The PDK used here is IHP SG13G2 with a modified .lib file: the timing, capacitance and power values were changed, while the .lef, .gds and wire RC files are unchanged. All results below are for the modified .lib, and differ from what the original PDK gives.

File: src/rtl/calc_sequencer.sv
// ============================================================================
// Module   : calc_sequencer (with adder_subtractor_nbit)
// Brief    : Add/sub/multiply/clear sequencer; shift-add multiply through one adder.
// Revision : 1.0 - initial release
// ============================================================================
`default_nettype none

module adder_subtractor_nbit #(
  parameter int n = 4
) (
  input  logic [n-1:0] x,
  input  logic [n-1:0] y,
  input  logic         add_n,
  output logic [n-1:0] s,
  output logic         c_out,
  output logic         overflow
);
  logic [n-1:0] w_y_eff;
  logic [n:0]   w_sum;

  // add_n=1 selects x - y as x + ~y + 1
  assign w_y_eff  = y ^ {n{add_n}};
  assign w_sum    = {1'b0, x} + {1'b0, w_y_eff} + {{n{1'b0}}, add_n};
  assign s        = w_sum[n-1:0];
  assign c_out    = w_sum[n];
  assign overflow = (x[n-1] == w_y_eff[n-1]) && (w_sum[n-1] != x[n-1]);
endmodule

module calc_sequencer #(
  parameter int n = 4
) (
  input  logic           clk,
  input  logic           reset_n,
  input  logic           start,
  input  logic [1:0]     op,
  input  logic [n-1:0]   a,
  input  logic [n-1:0]   b,
  output logic           busy,
  output logic           done,
  output logic [2*n-1:0] result,
  output logic           overflow,
  output logic           c_out
);
  localparam int CW = $clog2(n) + 1;

  localparam logic [2:0] S_IDLE   = 3'd0;
  localparam logic [2:0] S_ADDSUB = 3'd1;
  localparam logic [2:0] S_MUL    = 3'd2;
  localparam logic [2:0] S_MDONE  = 3'd3;
  localparam logic [2:0] S_CLR    = 3'd4;

  logic [2:0]     state_q, state_d;
  logic [n-1:0]   a_q, a_d, b_q, b_d;
  logic           sub_q, sub_d;
  logic [n-1:0]   acc_hi_q, acc_hi_d, acc_lo_q, acc_lo_d;
  logic [CW-1:0]  count_q, count_d;
  logic [2*n-1:0] result_q, result_d;
  logic           ovf_q, ovf_d, cout_q, cout_d, done_q, done_d;

  logic [n-1:0]   w_x, w_y, w_s;
  logic           w_add_n, w_cout, w_ovf;

  adder_subtractor_nbit #(.n(n)) u_addsub (
    .x        (w_x),
    .y        (w_y),
    .add_n    (w_add_n),
    .s        (w_s),
    .c_out    (w_cout),
    .overflow (w_ovf)
  );

  always_ff @(posedge clk or negedge reset_n) begin
    if (!reset_n) begin
      state_q  <= S_IDLE;
      a_q      <= '0;
      b_q      <= '0;
      sub_q    <= 1'b0;
      acc_hi_q <= '0;
      acc_lo_q <= '0;
      count_q  <= '0;
      result_q <= '0;
      ovf_q    <= 1'b0;
      cout_q   <= 1'b0;
      done_q   <= 1'b0;
    end else begin
      state_q  <= state_d;
      a_q      <= a_d;
      b_q      <= b_d;
      sub_q    <= sub_d;
      acc_hi_q <= acc_hi_d;
      acc_lo_q <= acc_lo_d;
      count_q  <= count_d;
      result_q <= result_d;
      ovf_q    <= ovf_d;
      cout_q   <= cout_d;
      done_q   <= done_d;
    end
  end

  always_comb begin
    state_d = state_q;
    case (state_q)
      S_IDLE: begin
        if (start) begin
          case (op)
            2'b10:   state_d = S_MUL;
            2'b11:   state_d = S_CLR;
            default: state_d = S_ADDSUB;
          endcase
        end
      end
      S_MUL:   if (count_q == CW'(n - 1)) state_d = S_MDONE;
      default: state_d = S_IDLE;
    endcase
  end

  always_comb begin
    a_d      = a_q;
    b_d      = b_q;
    sub_d    = sub_q;
    acc_hi_d = acc_hi_q;
    acc_lo_d = acc_lo_q;
    count_d  = count_q;
    result_d = result_q;
    ovf_d    = ovf_q;
    cout_d   = cout_q;
    done_d   = 1'b0;
    case (state_q)
      S_IDLE: begin
        if (start) begin
          a_d      = a;
          b_d      = b;
          sub_d    = op[0];
          acc_hi_d = '0;
          acc_lo_d = b;
          count_d  = '0;
        end
      end
      S_ADDSUB: begin
        result_d = {{n{w_s[n-1]}}, w_s};
        ovf_d    = w_ovf;
        cout_d   = w_cout;
        done_d   = 1'b1;
      end
      S_MUL: begin
        // Shift the partial sum right; its LSB becomes a product bit in acc_lo
        acc_hi_d = {w_cout, w_s[n-1:1]};
        acc_lo_d = {w_s[0], acc_lo_q[n-1:1]};
        count_d  = count_q + CW'(1);
      end
      S_MDONE: begin
        result_d = {acc_hi_q, acc_lo_q};
        ovf_d    = 1'b0;
        cout_d   = 1'b0;
        done_d   = 1'b1;
      end
      S_CLR: begin
        result_d = '0;
        ovf_d    = 1'b0;
        cout_d   = 1'b0;
        done_d   = 1'b1;
      end
      default: ;
    endcase
  end

  always_comb begin
    w_x     = '0;
    w_y     = '0;
    w_add_n = 1'b0;
    case (state_q)
      S_ADDSUB: begin
        w_x     = a_q;
        w_y     = b_q;
        w_add_n = sub_q;
      end
      S_MUL: begin
        w_x = acc_hi_q;
        w_y = acc_lo_q[0] ? a_q : '0;
      end
      default: ;
    endcase
  end

  assign busy     = (state_q != S_IDLE);
  assign done     = done_q;
  assign result   = result_q;
  assign overflow = ovf_q;
  assign c_out    = cout_q;
endmodule

`default_nettype wire

File: config.mk
export PLATFORM = ihp-sg13g2
export DESIGN_NAME = calc_sequencer
export DESIGN_NICKNAME = d
export VERILOG_FILES = /design/src/rtl/calc_sequencer.sv
export SDC_FILE = /design/constraint.sdc
export NUM_CORES = 1
export LEC_CHECK = 0
export BUFFER_PORTS_ARGS = -buffer_cell sg13g2_buf_1
export CAP_MARGIN = 10
export CORE_UTILIZATION = 54
export DETAILED_ROUTE_END_ITERATION = 12
export GPL_TIMING_DRIVEN = 1
export HOLD_SLACK_MARGIN = 0.1
export LIB_FILES = /design/modified/sg13g2_stdcell_typ_1p20V_25C.lib
export PLACE_DENSITY = 0.78
export SETUP_SLACK_MARGIN = 0.3
export SLEW_MARGIN = 20
export SYNTH_ARGS = -nofsm -noshare
export SYNTH_HDL_FRONTEND = slang
export SYNTH_HIERARCHICAL = 1
export SYNTH_SLANG_ARGS = --single-unit
File: constraint.sdc
create_clock -name clk -period 1.9 [get_ports clk]
set_clock_uncertainty 0.1 [all_clocks]
set_input_delay 0.095 -clock clk [delete_from_list [all_inputs] [get_ports clk]]
set_output_delay 0.095 -clock clk [all_outputs]
set_load 0.02 [all_outputs]
File: ihp-sg13g2_excerpts/config.mk
# Some lines of ihp-sg13g2/config.mk
# A value set with ?= is a default, which the design's own settings replace.
export DONT_USE_CELLS += \
sg13g2_lgcp_1 \
sg13g2_sighold \
sg13g2_slgcp_1 \
sg13g2_dfrbp_2
export CORE_MARGIN ?= 17.5
export PLACE_DENSITY ?= 0.65
export MIN_ROUTING_LAYER    ?= Metal2
export MAX_ROUTING_LAYER    ?= Metal5
File: ihp-sg13g2_excerpts/tech.lef
# Some lines of ihp-sg13g2/lef/sg13g2_tech.lef
LAYER Metal2
  TYPE ROUTING ;
  DIRECTION VERTICAL ;
  PITCH 0.48 ;
  WIDTH 0.20 ;
END Metal2
LAYER Metal3
  TYPE ROUTING ;
  DIRECTION HORIZONTAL ;
  PITCH 0.42 ;
  WIDTH 0.20 ;
END Metal3
LAYER Metal4
  TYPE ROUTING ;
  DIRECTION VERTICAL ;
  PITCH 0.48 ;
  WIDTH 0.20 ;
END Metal4
LAYER Metal5
  TYPE ROUTING ;
  DIRECTION HORIZONTAL ;
  PITCH 0.42 ;
  WIDTH 0.20 ;
END Metal5
# Some lines of ihp-sg13g2/lef/sg13g2_stdcell.lef
SITE CoreSite
  CLASS CORE ;
  SIZE 0.48 BY 3.78 ;
END CoreSite
File: ihp-sg13g2_excerpts/setRC.tcl
# Some lines of ihp-sg13g2/setRC.tcl
# kohm/um and pF/um, for estimates until the routed wires are extracted.
set_layer_rc -layer Metal2 -resistance 2.53519E-03 -capacitance 1.69121E-04
set_layer_rc -layer Metal3 -resistance 1.54329E-03 -capacitance 1.82832E-04
set_layer_rc -layer Metal4 -resistance 6.31424E-04 -capacitance 1.66454E-04
set_layer_rc -layer Metal5 -resistance 6.84051E-04 -capacitance 8.57431E-05
set_wire_rc -signal -resistance 2.07259E-03 -capacitance 1.73072E-04
set_wire_rc -clock -resistance 2.48603E-03 -capacitance 1.44812E-04
File: ihp-sg13g2_excerpts/modified/cells.lib
/* modified .lib: these are not the original PDK's values */
/* Excerpt of the modified library that the flow read. It holds, for a selection of cell families,
   the type with the most instances after synthesis (run 1). It also covers part of the worst setup
   path after layout (run 1). Delay tables are given for some arcs of that path, cut to the rows and
   columns near its slews and loads. Further tables are examples, with their first few index points
   only. Everything else is left out. */
/* /design/modified/sg13g2_stdcell_typ_1p20V_25C.lib (modified) */
library (sg13g2_stdcell_typ_1p20V_25C) {
  delay_model : table_lookup;
  capacitive_load_unit (1,pf);
  leakage_power_unit : "1pW";
  time_unit : "1ns";
  voltage_unit : "1V";
  nom_voltage : 1.2;
  power_lut_template (POWER_7x7ds1) {
    variable_1 : input_transition_time;
    variable_2 : total_output_net_capacitance;
  }
  lu_table_template (TIMING_DELAY_7x7ds1) {
    variable_1 : input_net_transition;
    variable_2 : total_output_net_capacitance;
  }
  power_lut_template (passive_POWER_7x1ds1) {
    variable_1 : input_transition_time;
  }
  cell (sg13g2_a21oi_1) {
    area : 9.072;
    cell_leakage_power : 217.506;
    pin (Y) {
      direction : "output";
      function : "!((A1*A2)+B1)";
      max_capacitance : 0.3;
    }
    pin (A1) {
      direction : "input";
      capacitance : 0.00355643;
    }
    pin (A2) {
      direction : "input";
      capacitance : 0.0035984;
    }
    pin (B1) {
      direction : "input";
      capacitance : 0.00339638;
    }
  }
  cell (sg13g2_a21oi_2) {
    area : 14.5152;
    pin (Y) {
      direction : "output";
      function : "!((A1*A2)+B1)";
      max_capacitance : 0.6;
      timing () {
        related_pin : "A1";
        timing_sense : negative_unate;
        timing_type : combinational;
        cell_fall (TIMING_DELAY_7x7ds1) {
          index_1 ("0.0186, 0.0966");
          index_2 ("0.001, 0.0468");
          values ( \
            "0.0342898, 0.126948", \
            "0.0605377, 0.166877" \
          );
        }
      }
    }
    pin (A1) {
      direction : "input";
      capacitance : 0.00685939;
    }
    pin (A2) {
      direction : "input";
      capacitance : 0.00717473;
    }
    pin (B1) {
      direction : "input";
      capacitance : 0.00665533;
    }
  }
  cell (sg13g2_and2_1) {
    area : 9.072;
    cell_leakage_power : 195.406;
    pin (X) {
      direction : "output";
      function : "(A*B)";
      max_capacitance : 0.3;
    }
    pin (A) {
      direction : "input";
      capacitance : 0.00350873;
    }
    pin (B) {
      direction : "input";
      capacitance : 0.00349985;
    }
  }
  cell (sg13g2_and4_1) {
    area : 14.5152;
    pin (X) {
      direction : "output";
      function : "(A*B*C*D)";
      max_capacitance : 0.3;
      timing () {
        related_pin : "B";
        timing_sense : positive_unate;
        timing_type : combinational;
        cell_rise (TIMING_DELAY_7x7ds1) {
          index_1 ("0.0186, 0.0966");
          index_2 ("0.001, 0.0234");
          values ( \
            "0.127583, 0.210797", \
            "0.157046, 0.240545" \
          );
        }
      }
    }
    pin (A) {
      direction : "input";
      capacitance : 0.00327028;
    }
    pin (B) {
      direction : "input";
      capacitance : 0.00344419;
    }
    pin (C) {
      direction : "input";
      capacitance : 0.00343784;
    }
    pin (D) {
      direction : "input";
      capacitance : 0.00344883;
    }
  }
  cell (sg13g2_buf_1) {
    area : 7.2576;
    pin (X) {
      direction : "output";
      function : "A";
      max_capacitance : 0.3;
      timing () {
        related_pin : "A";
        timing_sense : positive_unate;
        timing_type : combinational;
        cell_rise (TIMING_DELAY_7x7ds1) {
          index_1 ("0.174, 0.3294");
          index_2 ("0.001, 0.0234, 0.039, 0.0648");
          values ( \
            "0.111053, 0.182734, 0.229347, 0.306319", \
            "0.142212, 0.216893, 0.263419, 0.340043" \
          );
        }
      }
    }
    pin (A) {
      direction : "input";
      capacitance : 0.0026708;
    }
  }
  cell (sg13g2_buf_4) {
    area : 14.5152;
    cell_leakage_power : 860.253;
    pin (X) {
      direction : "output";
      function : "A";
      max_capacitance : 1.2;
    }
    pin (A) {
      direction : "input";
      capacitance : 0.00436854;
    }
  }
  cell (sg13g2_dfrbpq_1) {
    area : 48.9888;
    cell_leakage_power : 648.355;
    pin (Q) {
      direction : "output";
      function : "IQ";
      max_capacitance : 0.3;
    }
    pin (CLK) {
      direction : "input";
      capacitance : 0.00290816;
      internal_power () {
        rise_power (passive_POWER_7x1ds1) {
          index_1 ("0.0186, 0.0966");
          values ( \
            "0.0127038, 0.0122596" \
          );
        }
      }
    }
    pin (D) {
      direction : "input";
      capacitance : 0.0014906;
    }
    pin (RESET_B) {
      direction : "input";
      capacitance : 0.00534099;
    }
    ff (IQ,IQN) {
      clear : "RESET_B'";
      clocked_on : "CLK";
      next_state : "D";
    }
  }
  cell (sg13g2_dfrbpq_2) {
    area : 50.8032;
    pin (Q) {
      direction : "output";
      function : "IQ";
      max_capacitance : 0.6;
      timing () {
        related_pin : "CLK";
        timing_sense : non_unate;
        timing_type : rising_edge;
        cell_rise (TIMING_DELAY_7x7ds1) {
          index_1 ("0.0186, 0.0966, 0.174");
          index_2 ("0.001, 0.0468");
          values ( \
            "0.167479, 0.239245", \
            "0.205028, 0.276785", \
            "0.230715, 0.302456" \
          );
        }
      }
    }
    pin (CLK) {
      direction : "input";
      capacitance : 0.00291801;
    }
    pin (D) {
      direction : "input";
      capacitance : 0.00149444;
    }
    pin (RESET_B) {
      direction : "input";
      capacitance : 0.00538726;
    }
    ff (IQ,IQN) {
      clear : "RESET_B'";
      clocked_on : "CLK";
      next_state : "D";
    }
  }
  cell (sg13g2_inv_1) {
    area : 5.4432;
    cell_leakage_power : 153.098;
    pin (Y) {
      direction : "output";
      function : "!(A)";
      max_capacitance : 0.3;
      timing () {
        related_pin : "A";
        timing_sense : negative_unate;
        timing_type : combinational;
        cell_rise (TIMING_DELAY_7x7ds1) {
          index_1 ("0.0186, 0.0966, 0.174");
          index_2 ("0.001, 0.0234");
          values ( \
            "0.0269398, 0.111215", \
            "0.0521818, 0.166866", \
            "0.0647917, 0.210949" \
          );
        }
      }
    }
    pin (A) {
      direction : "input";
      capacitance : 0.00372769;
    }
  }
  cell (sg13g2_mux2_1) {
    area : 18.144;
    cell_leakage_power : 295.607;
    pin (X) {
      direction : "output";
      function : "(!S*A0)+(S*A1)";
      max_capacitance : 0.3;
      timing () {
        related_pin : "A0";
        timing_sense : positive_unate;
        timing_type : combinational;
        cell_rise (TIMING_DELAY_7x7ds1) {
          index_1 ("0.0186, 0.0966, 0.174");
          index_2 ("0.001, 0.0234, 0.039");
          values ( \
            "0.0816506, 0.154637, 0.200513", \
            "0.118354, 0.191684, 0.23766", \
            "0.14333, 0.217583, 0.263707" \
          );
        }
      }
      internal_power () {
        related_pin : "S";
        rise_power (POWER_7x7ds1) {
          index_1 ("0.0186, 0.0966");
          index_2 ("0.001, 0.0234");
          values ( \
            "0.0084414, 0.00879535", \
            "0.00835645, 0.00869246" \
          );
        }
      }
    }
    pin (A0) {
      direction : "input";
      capacitance : 0.00319763;
    }
    pin (A1) {
      direction : "input";
      capacitance : 0.0033173;
    }
    pin (S) {
      direction : "input";
      capacitance : 0.00580786;
    }
  }
  cell (sg13g2_nand2b_1) {
    area : 9.072;
    cell_leakage_power : 182.638;
    pin (Y) {
      direction : "output";
      function : "!(!A_N*B)";
      max_capacitance : 0.3;
      timing () {
        related_pin : "B";
        timing_sense : negative_unate;
        timing_type : combinational;
        cell_fall (TIMING_DELAY_7x7ds1) {
          index_1 ("0.0186, 0.0966, 0.174");
          index_2 ("0.001, 0.0234, 0.039");
          values ( \
            "0.0291487, 0.10203, 0.151276", \
            "0.0471002, 0.129334, 0.179292", \
            "0.0580779, 0.1531, 0.205548" \
          );
        }
      }
    }
    pin (A_N) {
      direction : "input";
      capacitance : 0.00244398;
    }
    pin (B) {
      direction : "input";
      capacitance : 0.00329765;
    }
  }
  cell (sg13g2_nor2b_1) {
    area : 9.072;
    cell_leakage_power : 158.915;
    pin (Y) {
      direction : "output";
      function : "!(A+!B_N)";
      max_capacitance : 0.3;
    }
    pin (A) {
      direction : "input";
      capacitance : 0.00306965;
    }
    pin (B_N) {
      direction : "input";
      capacitance : 0.00237923;
    }
  }
  cell (sg13g2_nor3_2) {
    area : 16.3296;
    pin (Y) {
      direction : "output";
      function : "!(A+B+C)";
      max_capacitance : 0.6;
      timing () {
        related_pin : "B";
        timing_sense : negative_unate;
        timing_type : combinational;
        cell_rise (TIMING_DELAY_7x7ds1) {
          index_1 ("0.0186, 0.0966, 0.174");
          index_2 ("0.001, 0.0468");
          values ( \
            "0.0834598, 0.34752", \
            "0.115124, 0.38505", \
            "0.133908, 0.418831" \
          );
        }
      }
    }
    pin (A) {
      direction : "input";
      capacitance : 0.00604767;
    }
    pin (B) {
      direction : "input";
      capacitance : 0.00603939;
    }
    pin (C) {
      direction : "input";
      capacitance : 0.00585044;
    }
  }
  cell (sg13g2_o21ai_1) {
    area : 9.072;
    cell_leakage_power : 165.898;
    pin (Y) {
      direction : "output";
      function : "!((A1+A2)*B1)";
      max_capacitance : 0.3;
      timing () {
        related_pin : "A1";
        timing_sense : negative_unate;
        timing_type : combinational;
        cell_rise (TIMING_DELAY_7x7ds1) {
          index_1 ("0.0186, 0.0966");
          index_2 ("0.001, 0.0234, 0.039");
          values ( \
            "0.0802098, 0.268352, 0.397181", \
            "0.114418, 0.307238, 0.436406" \
          );
        }
      }
      internal_power () {
        related_pin : "B1";
        rise_power (POWER_7x7ds1) {
          index_1 ("0.0186, 0.0966");
          index_2 ("0.001, 0.0234, 0.039");
          values ( \
            "0.0017434, 0.00227209, 0.00226424", \
            "0.00158552, 0.00202911, 0.00206923" \
          );
        }
      }
    }
    pin (A1) {
      direction : "input";
      capacitance : 0.00495618;
    }
    pin (A2) {
      direction : "input";
      capacitance : 0.00491068;
    }
    pin (B1) {
      direction : "input";
      capacitance : 0.00471816;
    }
  }
  cell (sg13g2_or2_1) {
    area : 9.072;
    cell_leakage_power : 278.046;
    pin (X) {
      direction : "output";
      function : "(A+B)";
      max_capacitance : 0.3;
    }
    pin (A) {
      direction : "input";
      capacitance : 0.00288844;
    }
    pin (B) {
      direction : "input";
      capacitance : 0.00268763;
    }
  }
  cell (sg13g2_or2_2) {
    area : 10.8864;
    pin (X) {
      direction : "output";
      function : "(A+B)";
      max_capacitance : 0.6;
      timing () {
        related_pin : "A";
        timing_sense : positive_unate;
        timing_type : combinational;
        cell_rise (TIMING_DELAY_7x7ds1) {
          index_1 ("0.0186, 0.0966");
          index_2 ("0.001, 0.0468");
          values ( \
            "0.04727, 0.0981128", \
            "0.0767666, 0.128155" \
          );
        }
      }
    }
    pin (A) {
      direction : "input";
      capacitance : 0.00287363;
    }
    pin (B) {
      direction : "input";
      capacitance : 0.00267185;
    }
  }
  cell (sg13g2_xnor2_1) {
    area : 14.5152;
    cell_leakage_power : 260.988;
    pin (Y) {
      direction : "output";
      function : "!(A^B)";
      max_capacitance : 0.3;
      timing () {
        related_pin : "A";
        timing_sense : non_unate;
        timing_type : combinational;
        cell_rise (TIMING_DELAY_7x7ds1) {
          index_1 ("0.0186, 0.0966");
          index_2 ("0.001, 0.0234");
          values ( \
            "0.070171, 0.240475", \
            "0.1057, 0.281972" \
          );
        }
      }
    }
    pin (A) {
      direction : "input";
      capacitance : 0.00612775;
    }
    pin (B) {
      direction : "input";
      capacitance : 0.00554626;
    }
  }
}
(results with the modified .lib)
Cells and area after synthesis (run 1), for the excerpt's cell types
{"cell": "dfrbpq_1", "n": 34, "total_area_um2": 1665.6}
{"cell": "o21ai_1", "n": 25, "total_area_um2": 226.8}
{"cell": "a21oi_1", "n": 22, "total_area_um2": 199.6}
{"cell": "nor2b_1", "n": 19, "total_area_um2": 172.4}
{"cell": "nand2b_1", "n": 16, "total_area_um2": 145.2}
{"cell": "inv_1", "n": 15, "total_area_um2": 81.6}
{"cell": "mux2_1", "n": 13, "total_area_um2": 235.9}
{"cell": "buf_4", "n": 9, "total_area_um2": 130.6}
{"cell": "xnor2_1", "n": 8, "total_area_um2": 116.1}
{"cell": "or2_1", "n": 6, "total_area_um2": 54.4}
{"cell": "and2_1", "n": 4, "total_area_um2": 36.3}
{"cell": "and4_1", "n": 2, "total_area_um2": 29.0}
{"cell": "nor3_2", "n": 1, "total_area_um2": 16.3}
{"cell": "buf_1", "n": 1, "total_area_um2": 7.3}
{"cell": "types not in the excerpt (22)", "n": 108, "total_area_um2": 1169.8}
{"cell": "total", "n": 283, "total_area_um2": 4287.0}

Worst setup path after layout (run 1), arc by arc
Loads are pin plus wire capacitance. Wire resistance can move a delay away from a plain table lookup.
{"block": "layout_launch", "path_type": "reg-to-reg", "launch_clk_at_ns": 0.2471}
{"cell": "dfrbpq_2", "pins": "CLK to Q", "edges": "rise to rise", "wire_delay_in_ns": 0.0000, "input_slew_ns": 0.0413, "load_cap_pF": 0.0092, "arc_delay_ns": 0.1912, "out_arrival_ns": 0.4383}
{"cell": "buf_2", "pins": "A to X", "edges": "rise to rise", "wire_delay_in_ns": 0.0001, "input_slew_ns": 0.0333, "load_cap_pF": 0.0328, "arc_delay_ns": 0.1196, "out_arrival_ns": 0.5580}
{"cell": "nand2b_1", "pins": "B to Y", "edges": "rise to fall", "wire_delay_in_ns": 0.0002, "input_slew_ns": 0.0813, "load_cap_pF": 0.0120, "arc_delay_ns": 0.0829, "out_arrival_ns": 0.6411}
{"cell": "nor3_2", "pins": "B to Y", "edges": "fall to rise", "wire_delay_in_ns": 0.0001, "input_slew_ns": 0.0653, "load_cap_pF": 0.0249, "arc_delay_ns": 0.2418, "out_arrival_ns": 0.8831}
{"cell": "buf_1", "pins": "A to X", "edges": "rise to rise", "wire_delay_in_ns": 0.0006, "input_slew_ns": 0.2396, "load_cap_pF": 0.0247, "arc_delay_ns": 0.2008, "out_arrival_ns": 1.0845}
{"cell": "or2_1", "pins": "A to X", "edges": "rise to rise", "wire_delay_in_ns": 0.0001, "input_slew_ns": 0.1154, "load_cap_pF": 0.0072, "arc_delay_ns": 0.0837, "out_arrival_ns": 1.1684}
{"cell": "a21oi_2", "pins": "A1 to Y", "edges": "rise to fall", "wire_delay_in_ns": 0.0000, "input_slew_ns": 0.0292, "load_cap_pF": 0.0107, "arc_delay_ns": 0.0578, "out_arrival_ns": 1.2262}
{"cell": "a221oi_1", "pins": "A1 to Y", "edges": "fall to rise", "wire_delay_in_ns": 0.0001, "input_slew_ns": 0.0479, "load_cap_pF": 0.0134, "arc_delay_ns": 0.2175, "out_arrival_ns": 1.4438}
{"cell": "or4_1", "pins": "C to X", "edges": "rise to rise", "wire_delay_in_ns": 0.0001, "input_slew_ns": 0.2150, "load_cap_pF": 0.0040, "arc_delay_ns": 0.1053, "out_arrival_ns": 1.5493}
{"cell": "and4_1", "pins": "B to X", "edges": "rise to rise", "wire_delay_in_ns": 0.0000, "input_slew_ns": 0.0240, "load_cap_pF": 0.0084, "arc_delay_ns": 0.1569, "out_arrival_ns": 1.7062}
{"cell": "or2_2", "pins": "A to X", "edges": "rise to rise", "wire_delay_in_ns": 0.0001, "input_slew_ns": 0.0582, "load_cap_pF": 0.0402, "arc_delay_ns": 0.1056, "out_arrival_ns": 1.8118}
{"cell": "a21oi_2", "pins": "A1 to Y", "edges": "rise to fall", "wire_delay_in_ns": 0.0006, "input_slew_ns": 0.0668, "load_cap_pF": 0.0075, "arc_delay_ns": 0.0650, "out_arrival_ns": 1.8773}
{"cell": "nor3_2", "pins": "C to Y", "edges": "fall to rise", "wire_delay_in_ns": 0.0001, "input_slew_ns": 0.0562, "load_cap_pF": 0.0073, "arc_delay_ns": 0.1117, "out_arrival_ns": 1.9891}
{"block": "layout_capture", "arrival_time_ns": 1.9892, "required_time_ns": 1.9091, "slack_ns": -0.0801}

(results with the modified .lib)
==> results.txt, run 1 <==
Fin nets -> 406
R2r worst-path depth -> 12
Post-route setup slack -> -80.11 ps
Die width -> 124.1 um
Initial antenna violation count -> 0
Cell Rows -> 23
Total gr overflow -> 0
Share of cells above drive strength 1 -> 21.16%
Largest net degree at the start of global routing -> 9
HPWL Detailed -> 6123 um
H-tree Lvls -> 3
Final wirelength -> 8484 um
Clk Latency, worst-skew pair -> 250 ps
Relative slew slack -> 89.26%
Gpl congestion -> 0.4881
DRT Pass-1 Iters -> 4
Initial Util -> 55.53%
Worst EP arrival -> 1990 ps
Setup TNS Final -> -368.1 ps
Ys flop type -> dfrbpq_1
Hold path depth -> 2
Max-fanout violation count -> 0
Area of the die -> 15400 um2
DR DRC count -> 0
Register area share after synthesis -> 38.85%
Maxcap violations -> 0
1st-iter DRT viols -> 137
Worst setup path startpoint -> state_q[0]
Tmin final -> 1980 ps
LEAKAGE -> 320.2 nW
CP Data Required Time -> 1910 ps
WL Metal3 -> 3393 um
Clock transition at path regs -> 40 ps
Endpoints failing hold -> 0
All-Layer GR Usage -> 7.939%
Yosys cell types -> 36
Wirelength per Cell -> 21.37 um
DP Worst Slack -> -43.44 ps
RSZ-0062 raised after global routing -> true
Synth Register Bits -> 34
Post-Syn Area -> 4287 um2
ANT nets after route -> 0
R2r setup slk -> -80 ps
Final setup viols -> 10
Status -> finished with violations
Wl on Metal2 -> 4613 um
Core box area -> 7720 um2
DR WL Metal4 -> 478 um
Vias -> 2356
Number of diodes -> 0
Tap cells -> 0
Crit share post-route -> 104.2%
IO Count -> 25
Max frequency -> 505.0 MHz
R2r endpoint -> result[4]
Failing checks -> negative setup slack
Max-slew violations -> 0
CTS tree -> built
Worst Setup EP -> result[4]
Synthesized instance count -> 283
Crit end category -> flop
CTS Sinks -> 34
Most frequent cell after synthesis -> dfrbpq_1
Crit path kind -> reg -> reg
Synth top area cells -> dfrbpq_1 39%, mux2_1 5.5%, o21ai_1 5.3%
Vias in the first global route -> 2330
Mean Syn Cell Area -> 15.15 um2
Maximum VDD drop -> 7.172 mV
Die height -> 124.1 um
Synth warn -> 4
Tightest Hold Check Type -> reg -> reg
Crit-path max FO -> 7
IO Port Bufs -> 24
DR vias/cell -> 5.935
PD cells -> 728.5 nW/um2
Worst Setup Start Kind -> flop
Share of the synthesized area in the top cell type -> 38.85%
Total power -> 3.907 mW
Post-synth top cells -> 34 x dfrbpq_1, 25 x o21ai_1, 22 x a21oi_1, 19 x nor2b_1, 18 x nor2_1
First-pass GRT wire length -> 13950 um
R2r startpoint -> state_q[0]
CTS max path bufs -> 2
Worst slew pin tran -> 269.4 ps
Num CTS Buffers -> 9
Area growth, synth to finish -> 25.10%
Root Buffer -> buf_4
Post-Syn Nets -> 296
Post-synth top area cell -> dfrbpq_1
## cell usage in the layout (no fill, tap or decap)
| cell type | n |
|---|---|
| a21o_1 | 2 |
| nor3_2 | 11 |
| nand2b_2 | 1 |
| nand3b_1 | 1 |
| or2_2 | 1 |
| or3_1 | 2 |
| nand4_1 | 1 |
| a22oi_1 | 12 |
| inv_1 | 12 |
| or2_1 | 5 |
| nor2_1 | 9 |
| a221oi_1 | 9 |
| and3_1 | 1 |
| buf_1 | 85 |
| nor3_1 | 7 |
| buf_8 | 1 |
| dfrbpq_1 | 32 |
| and2_2 | 2 |
| nand2b_1 | 15 |
| inv_2 | 4 |
| a21oi_1 | 16 |
| mux2_1 | 13 |
| inv_4 | 1 |
| a21oi_2 | 6 |
| xnor2_1 | 8 |
| xor2_1 | 1 |
| and2_1 | 3 |
| nand2_1 | 11 |
| nor4_2 | 3 |
| nor2_2 | 13 |
| nor2b_2 | 4 |
| nor2b_1 | 18 |
| dlygate4sd3_1 | 13 |
| buf_2 | 25 |
| or4_1 | 1 |
| nand3_1 | 9 |
| dfrbpq_2 | 2 |
| o21ai_1 | 25 |
| buf_4 | 10 |
| and4_1 | 2 |
## sequential cells by signal, summed over array words and instances, names as in the netlist
register and cells:
acc_lo_q 4, a_q 4, acc_hi_q 4, state_q 3, count_q 3, done 1, c_out 1, b_q 4
result 8, overflow 1, sub_q 1
## power by group
group | internal, mW | switching [mW]
clock | 0.296 | 0.180
sequential | 1.60 | 0.163
combinational | 0.764 | 0.907
## how the worst min path moves through the flow
stage | start | endpoint | slack [ps]
after floorplan | reset_n | a_q[0] | 90
after global placement | a[0] | a_q[0] | 200
after detailed placement | op[1] | state_q[2] | 190
after CTS | overflow | overflow | 220
after global routing | sub_q | sub_q | 250
final | overflow | overflow | 220
## worst max-delay path, stage by stage (launching register included)
cell	delay (ps)
dfrbpq_2	190
buf_2	120
nand2b_1	80
nor3_2	240
buf_1	200
or2_1	80
a21oi_2	60
a221oi_1	220
or4_1	110
and4_1	160
or2_2	110
a21oi_2	60
nor3_2	110
## per-stage QoR
stage	utilization (%)	hold WS (ps)	std cells	instance area (um2)
floorplan	-	89.02	283	4404
detailed placement	60.87	192.5	345	4699
CTS	68.60	222.2	394	5296
global placement	60.87	195.9	345	4699
global route	69.47	249.4	397	5363
finish	69.47	217.8	397	5363
## what timing repair did
item                                    4_1_cts  5_1_grt
endpoints found under the setup margin       14       15
setup buffers                                21        3
gates resized for setup                      11       13
endpoints found under the hold margin        19        0
pin swaps                                    17        9
hold buffers                                 13        0
gates cloned                                  0        0
## area by class of cell
class                           instances  area [um2]
Sequential cell                        34        1669
Multi-Input combinational cell        212        2364
Clock buffer                           15       185.1
Timing Repair Buffer                  119        1040
Inverter                               17       105.2
Fill cell                             361        2357
## cells by family (layout without fill, tap and decap cells)
kind of cell / after synthesis / count (layout) / share of synthesized area, %
AO/OA/AOI/OAI: 70 / 70 / 16.62
AND/OR/NAND/NOR: 120 / 120 / 26.45
flip-flops: 34 / 34 / 38.85
buffers and inverters: 37 / 151 / 9.523
XOR/XNOR: 9 / 9 / 3.047
multiplexers: 13 / 13 / 5.502
## routing by layer
layer / GRT usage (%) / up-vias / part of all wire, %
Metal5: 0 / - / 0
Metal3: 11.09 / 79 / 40
Metal4: 0.4878 / 0 / 5.6
Metal2: 21.62 / 1035 / 54
Metal1: - / 1242 / -
(Power assumes the default switching activity.)
==> inputs of run 2 (changes only) <==
--- a/config.mk
+++ b/config.mk
@@ -7,6 +7,7 @@
 export LEC_CHECK = 0
 export BUFFER_PORTS_ARGS = -buffer_cell sg13g2_buf_1
 export CAP_MARGIN = 10
+export CORE_MARGIN = 25
 export CORE_UTILIZATION = 54
 export DETAILED_ROUTE_END_ITERATION = 12
 export GPL_TIMING_DRIVEN = 1
(results with the modified .lib)
==> results.txt, run 2 (synthesis results as in run 1) <==
WP buf/inv -> 3 (was 2)
Gpl congestion -> 0.4901 (was 0.4881)
Vias -> 2383 (was 2356)
Worst setup path startpoint -> state_q[0] (unchanged)
Gate power share -> 43.6% (was 42.8%)
Top delay family on crit path -> simple AND/OR/NAND/NOR gates (unchanged)
Tightest Hold Check Type -> reg -> reg (unchanged)
Relative slew slack -> 89.19% (was 89.26%)
Max reg flops -> 8 (unchanged)
Die width -> 139.1 um (was 124.1 um)
IO Port Bufs -> 24 (unchanged)
R2r endpoint -> result[2] (was result[4])
Share of cells above drive strength 1 -> 19.26% (was 21.16%)
RSZ-0062 raised after global routing -> true (unchanged)
Max-slew violations -> 0 (unchanged)
R2r worst-path depth -> 13 (was 12)
Critical-path cell list -> nor2b_2 -> a22oi_1 -> nor2_2 -> buf_2 -> nor2b_2 -> buf_1 -> a22oi_1 -> nand3_1 -> buf_1 -> xnor2_1 -> mux2_1 -> nor2_2 -> nor3_2 (was buf_2 -> nand2b_1 -> nor3_2 -> buf_1 -> or2_1 -> a21oi_2 -> a221oi_1 -> or4_1 -> and4_1 -> or2_2 -> a21oi_2 -> nor3_2)
CTS tree -> built (unchanged)
Post-route setup slack -> -177.1 ps (was -80.11 ps)
ANT nets after route -> 0 (unchanged)
Number of diodes -> 0 (unchanged)
Num CTS Buffers -> 9 (unchanged)
Status -> finished with violations (unchanged)
Final setup viols -> 12 (was 10)
DR vias/cell -> 5.884 (was 5.935)
R2r startpoint -> state_q[0] (unchanged)
PD cells -> 726.8 nW/um2 (was 728.5 nW/um2)
Initial antenna violation count -> 0 (unchanged)
Part of the power in registers -> 44.4% (was 45.0%)
Finished Layout Cells -> 405 (was 397)
Largest net degree at the start of global routing -> 9 (unchanged)
Crit path kind -> reg -> reg (unchanged)
R2r setup slk -> -180 ps (was -80 ps)
Initial Util -> 55.84% (was 55.53%)
HPWL Detailed -> 6339 um (was 6123 um)
Final wirelength -> 8759 um (was 8484 um)
Area growth, synth to finish -> 26.83% (was 25.10%)
Failing checks -> negative setup slack (unchanged)
Clk Latency, worst-skew pair -> 250 ps (about the same)
Max-fanout violation count -> 0 (unchanged)
Cell Rows -> 23 (unchanged)
Core box area -> 7679 um2 (was 7720 um2)
First-pass GRT wire length -> 13900 um (was 13950 um)
Slowest cell delay on critical path -> 220 ps (was 240 ps)
Tap cells -> 0 (unchanged)
Endpoints failing hold -> 0 (unchanged)
Worst Setup Start Kind -> flop (unchanged)
All-Layer GR Usage -> 6.182% (was 7.939%)
DR DRC count -> 0 (unchanged)
Sw Pwr -> 1.257 mW (was 1.250 mW)
1st-iter DRT viols -> 194 (was 137)
Clock transition at path regs -> 50 ps (was 40 ps)
CTS Sinks -> 34 (unchanged)
WL Metal3 -> 3731 um (was 3393 um)
Worst Setup EP -> result[2] (was result[4])
Crit share post-route -> 109.3% (was 104.2%)
Area of the die -> 19350 um2 (was 15400 um2)
Clock Power Share -> 12.0% (was 12.2%)
Die height -> 139.1 um (was 124.1 um)
Maximum VDD drop -> 7.601 mV (was 7.172 mV)
Tmin final -> 2077 ps (was 1980 ps)
Maxcap violations -> 0 (unchanged)
Stages on worst setup path -> 13 (was 12)
H-tree Lvls -> 3 (unchanged)
Cell Int Power -> 2.695 mW (was 2.657 mW)
DR WL Metal4 -> 262 um (was 478 um)
LEAKAGE -> 309.5 nW (was 320.2 nW)
IO Count -> 25 (unchanged)
Crit-path max FO -> 6 (was 7)
Switch share -> 31.81% (was 32.00%)
Root Buffer -> buf_4 (unchanged)
CP Data Required Time -> 1930 ps (was 1910 ps)
Max frequency -> 481.4 MHz (was 505.0 MHz)
Fin nets -> 414 (was 406)
Worst EP arrival -> 2100 ps (was 1990 ps)
Hold slack -> 216.2 ps (was 217.8 ps)
Placed cell count -> 345 (unchanged)
CTS max path bufs -> 2 (unchanged)
Most frequent cells in the layout -> 96 x buf_1, 32 x dfrbpq_1, 25 x o21ai_1 (was 85 x buf_1, 32 x dfrbpq_1, 25 x o21ai_1, 25 x buf_2, 18 x nor2b_1)
Crit-path slowest cell -> nor2b_2 (was nor3_2)
Vias in the first global route -> 2297 (was 2330)
Commonest non-fill, non-tap cell in the layout -> buf_1 (unchanged)
Wl on Metal2 -> 4761 um (was 4613 um)
Worst slew pin tran -> 271.1 ps (was 269.4 ps)
DRT Pass-1 Iters -> 4 (unchanged)
Crit end category -> flop (unchanged)
Wirelength per Cell -> 21.63 um (was 21.37 um)
Total gr overflow -> 0 (unchanged)
==> run 2: layout make-up <==
cell class	count	area (um2)
Clock buffer	15	185.1
Fill cell	354	2241
Inverter	17	105.2
Multi-Input combinational cell	212	2351
Sequential cell	34	1669
Timing Repair Buffer	127	1127
==> run 2: worst min-delay path by stage <==
stage,start,end,cells after the start
after floorplan,reset_n,a_q[0],0
after global placement,op[1],state_q[2],2
after detailed placement,a[3],a_q[3],2
after CTS,count_q[2],count_q[2],2
after global routing,count_q[2],count_q[2],2
final,count_q[2],count_q[2],2
==> run 2: worst reg2reg max path, stage by stage, from the launching register on <==
cell	delay, ps
dfrbpq_2	200
nor2b_2	220
a22oi_1	120
nor2_2	140
buf_2	130
nor2b_2	50
buf_1	80
a22oi_1	100
nand3_1	160
buf_1	130
xnor2_1	170
mux2_1	160
nor2_2	110
nor3_2	70
==> run 2: per-stage QoR <==
stage / utilization, % / area (um2) / setup slack, ps / power [mW] / TNS, ps
floorplan: - / 4404 / -8.199 / 2.914 / -41.00
global placement: 61.32 / 4708 / -78.83 / 3.203 / -140.2
detailed placement: 61.32 / 4708 / -123.4 / 3.254 / -472.3
CTS: 68.86 / 5287 / -39.99 / 3.865 / -175.2
global route: 70.82 / 5438 / -321.6 / 4.174 / -3593
finish: 70.82 / 5438 / -177.1 / 3.952 / -1588
==> run 2: routing by layer <==
metal / vias to the layer above / share of wire [%] / global-route usage [%]
Metal5: - / 0.046 / 0
Metal4: 2 / 3.0 / 0
Metal3: 55 / 43 / 9.314
Metal2: 1070 / 54 / 16.20
Metal1: 1256 / - / -
==> run 2: power by group through the flow <==
stage | Combinational, mW | Sequential, mW | Clock [mW]
finish | 1.72 | 1.75 | 0.475
global route | 1.87 | 1.79 | 0.511
CTS | 1.62 | 1.76 | 0.483
detailed placement | 1.48 | 1.77 | 0
global placement | 1.44 | 1.76 | 0
floorplan | 1.13 | 1.78 | 0
==> run 2: what timing repair did <==
action / CTS / global route
setup buffers: 15 / 17
resized for setup: 14 / 11
hold buffers: 13 / 0
endpoints found under the hold margin: 18 / 0
endpoints found under the setup margin: 14 / 15
pin swaps: 15 / 15
==> inputs of run 3 (changes only) <==
--- a/config.mk
+++ b/config.mk
@@ -5,16 +5,19 @@
 export SDC_FILE = /design/constraint.sdc
 export NUM_CORES = 1
 export LEC_CHECK = 0
+export ABC_AREA = 1
 export BUFFER_PORTS_ARGS = -buffer_cell sg13g2_buf_1
 export CAP_MARGIN = 10
 export CORE_MARGIN = 25
-export CORE_UTILIZATION = 54
+export CORE_UTILIZATION = 52
 export DETAILED_ROUTE_END_ITERATION = 12
 export GPL_TIMING_DRIVEN = 1
 export HOLD_SLACK_MARGIN = 0.1
 export LIB_FILES = /design/modified/sg13g2_stdcell_typ_1p20V_25C.lib
-export PLACE_DENSITY = 0.78
+export PLACE_DENSITY = 0.77
 export SETUP_SLACK_MARGIN = 0.3
+export SKIP_CTS_REPAIR_TIMING = 1
+export SKIP_LAST_GASP = 1
 export SLEW_MARGIN = 20
 export SYNTH_ARGS = -nofsm -noshare
 export SYNTH_HDL_FRONTEND = slang
(results with the modified .lib)
==> results.txt, run 3 <==
Max frequency -> 638.2 MHz (was 481.4 MHz)
R2r startpoint -> state_q[2] (was state_q[0])
Most frequent cells in the layout -> 112 x nand2_1, 47 x buf_1, 32 x dfrbpq_1 (was 96 x buf_1, 32 x dfrbpq_1, 25 x o21ai_1)
Commonest non-fill, non-tap cell in the layout -> nand2_1 (was buf_1)
1st-iter DRT viols -> 89 (was 194)
LEAKAGE -> 275.7 nW (was 309.5 nW)
Crit path kind -> reg -> reg (unchanged)
Crit-path slowest cell -> dfrbpq_2 (was nor2b_2)
Total gr overflow -> 0 (unchanged)
Synth top area cells -> dfrbpq_1 47%, nand2_1 24%, nand3_1 7.9% (was dfrbpq_1 39%, mux2_1 5.5%, o21ai_1 5.3%)
Die height -> 132.8 um (was 139.1 um)
Initial antenna violation count -> 0 (unchanged)
All-Layer GR Usage -> 4.896% (was 6.182%)
CP Data Required Time -> 1930 ps (about the same)
Critical-path cell list -> inv_2 -> nand2_2 -> nor2_2 -> buf_8 -> nand2_1 -> o21ai_1 -> nand3_1 -> nand3_1 -> nand2_2 -> nand2_2 -> nand2_2 -> or2_1 -> nand2_2 -> nand3_1 -> nand2_1 -> nand2_1 -> nand2_1 (was nor2b_2 -> a22oi_1 -> nor2_2 -> buf_2 -> nor2b_2 -> buf_1 -> a22oi_1 -> nand3_1 -> buf_1 -> xnor2_1 -> mux2_1 -> nor2_2 -> nor3_2)
Gpl congestion -> 0.4883 (was 0.4901)
Endpoints failing hold -> 0 (unchanged)
Root Buffer -> buf_4 (unchanged)
Vias in the first global route -> 1708 (was 2297)
CTS tree -> built (unchanged)
H-tree Lvls -> 3 (unchanged)
Area growth, synth to finish -> 20.52% (was 26.83%)
Post-synth top area cell -> dfrbpq_1 (unchanged)
Post-Syn Area -> 3563 um2 (was 4287 um2)
CTS max path bufs -> 2 (unchanged)
Tmin final -> 1567 ps (was 2077 ps)
R2r endpoint -> result[7] (was result[2])
Vias -> 1752 (was 2383)
Max reg flops -> 8 (unchanged)
Register area share after synthesis -> 46.74% (was 38.85%)
ANT nets after route -> 0 (unchanged)
Initial Util -> 54.69% (was 55.84%)
DRT Pass-1 Iters -> 4 (unchanged)
WL Metal3 -> 2815 um (was 3731 um)
Status -> finished clean (was finished with violations)
Share of cells above drive strength 1 -> 15.76% (was 19.26%)
Wl on Metal2 -> 3311 um (was 4761 um)
Post-Syn Nets -> 271 (was 296)
Crit-path max FO -> 7 (was 6)
Cell Rows -> 21 (was 23)
Layout Utilization -> 65.91% (was 70.82%)
Crit end category -> flop (unchanged)
Synthesized instance count -> 258 (was 283)
Synth warn -> 4 (unchanged)
Setup TNS Final -> 0 ps (was -1588 ps)
Max-slew violations -> 0 (unchanged)
Worst EP arrival -> 1600 ps (was 2100 ps)
PD cells -> 760.3 nW/um2 (was 726.8 nW/um2)
Maxcap violations -> 0 (unchanged)
Worst slew pin tran -> 268.5 ps (was 271.1 ps)
R2r setup slk -> 330 ps (was -180 ps)
Final wirelength -> 6254 um (was 8759 um)
Wirelength per Cell -> 18.95 um (was 21.63 um)
Worst Setup Start Kind -> flop (unchanged)
Most frequent cell after synthesis -> nand2_1 (was dfrbpq_1)
Core box area -> 6516 um2 (was 7679 um2)
Largest net degree at the start of global routing -> 9 (unchanged)
Ys flop type -> dfrbpq_1 (unchanged)
Clock transition at path regs -> 50 ps (about the same)
Tightest Hold Check Type -> reg -> reg (unchanged)
Number of diodes -> 0 (unchanged)
Worst setup path startpoint -> state_q[2] (was state_q[0])
Fin nets -> 339 (was 414)
IO Port Bufs -> 24 (unchanged)
Yosys cell types -> 22 (was 36)
Worst Setup EP -> result[7] (was result[2])
Slowest cell delay on critical path -> 210 ps (was 220 ps)
RSZ-0062 raised after global routing -> true (unchanged)
Die width -> 132.8 um (was 139.1 um)
Hold slack -> 175.3 ps (was 216.2 ps)
R2r worst-path depth -> 17 (was 13)
First-pass GRT wire length -> 9720 um (was 13900 um)
CTS Sinks -> 34 (unchanged)
Most common cell on crit path -> nand2_2
Num CTS Buffers -> 9 (unchanged)
Area of the die -> 17630 um2 (was 19350 um2)
DR WL Metal4 -> 127 um (was 262 um)
DR vias/cell -> 5.309 (was 5.884)
Relative slew slack -> 89.29% (was 89.19%)
Synth Register Bits -> 34 (unchanged)
DR DRC count -> 0 (unchanged)
Final setup viols -> 0 (was 12)
HPWL Detailed -> 4610 um (was 6339 um)
Post-synth top cells -> 116 x nand2_1, 34 x dfrbpq_1, 31 x nand3_1, 16 x nand2_2, 13 x inv_1 (was 34 x dfrbpq_1, 25 x o21ai_1, 22 x a21oi_1, 19 x nor2b_1, 18 x nor2_1)
Clk Latency, worst-skew pair -> 250 ps (about the same)
IO Count -> 25 (unchanged)
Maximum VDD drop -> 9.907 mV (was 7.601 mV)
Max-fanout violation count -> 0 (unchanged)
Share of the synthesized area in the top cell type -> 46.74% (was 38.85%)
Crit share post-route -> 82.47% (was 109.3%)
Mean Syn Cell Area -> 13.81 um2 (was 15.15 um2)
Tap cells -> 0 (unchanged)
==> run 3: per-layer routing <==
metal,GRT usage [%],vias to the layer above,part of all wire [%]
Metal1,-,968,-
Metal2,11.93,760,53
Metal3,8.075,24,45
Metal4,0,0,2.0
Metal5,0,-,0
==> run 3: worst max-delay path: cells and delay by family (launching register included) <==
kind | cells | cell delay [ps]
and+or+nand+nor | 14 | 880
AOI/OAI and AO/OA | 1 | 70
buffers and inverters | 2 | 180
DFF | 1 | 210
==> run 3: cell families after synthesis <==
| kind of cell | synth area share [%] |
|---|---|
| buf+inv | 6.314 |
| xor+xnor | 2.851 |
| simple gates | 42.41 |
| flops | 46.74 |
| compound gates | 1.680 |
==> run 3: worst min path at each step <==
| stage | from | to | slack, ps | cells after the start |
|---|---|---|---|---|
| detailed placement | a[1] | a_q[1] | 150 | 3 |
| CTS | a[3] | a_q[3] | -130 | 3 |
| floorplan | a[0] | a_q[0] | 70 | 2 |
| finish | b_q[2] | b_q[2] | 180 | 2 |
| global placement | a[0] | a_q[0] | 140 | 3 |
| global route | result[5] | result[5] | 190 | 2 |
==> run 3: stage by stage <==
stage / total power, mW / cell area (um2) / setup slack [ps] / std cells
finish: 3.265 / 4295 / 333.1 / 330
global route: 3.472 / 4295 / 209.7 / 330
CTS: 3.201 / 3993 / 229.2 / 311
detailed placement: 2.715 / 3808 / 244.4 / 296
global placement: 2.693 / 3808 / 309.4 / 296
floorplan: 2.466 / 3565 / 338.3 / 258
==> run 3: layout make-up <==
type,instances,area [um2]
Fill cell,360,2221
Multi-Input combinational cell,197,1687
Sequential cell,34,1669
Timing Repair Buffer,63,600.6
Clock buffer,15,185.1
Inverter,21,152.4
==> run 3: where the power goes <==
| group | internal (mW) | switching (mW) | total (mW) |
|---|---|---|---|
| Clock | 0.296 | 0.183 | 0.479 |
| Combinational | 0.442 | 0.667 | 1.11 |
| Sequential | 1.55 | 0.125 | 1.68 |
| Total | 2.29 | 0.975 | 3.27 |
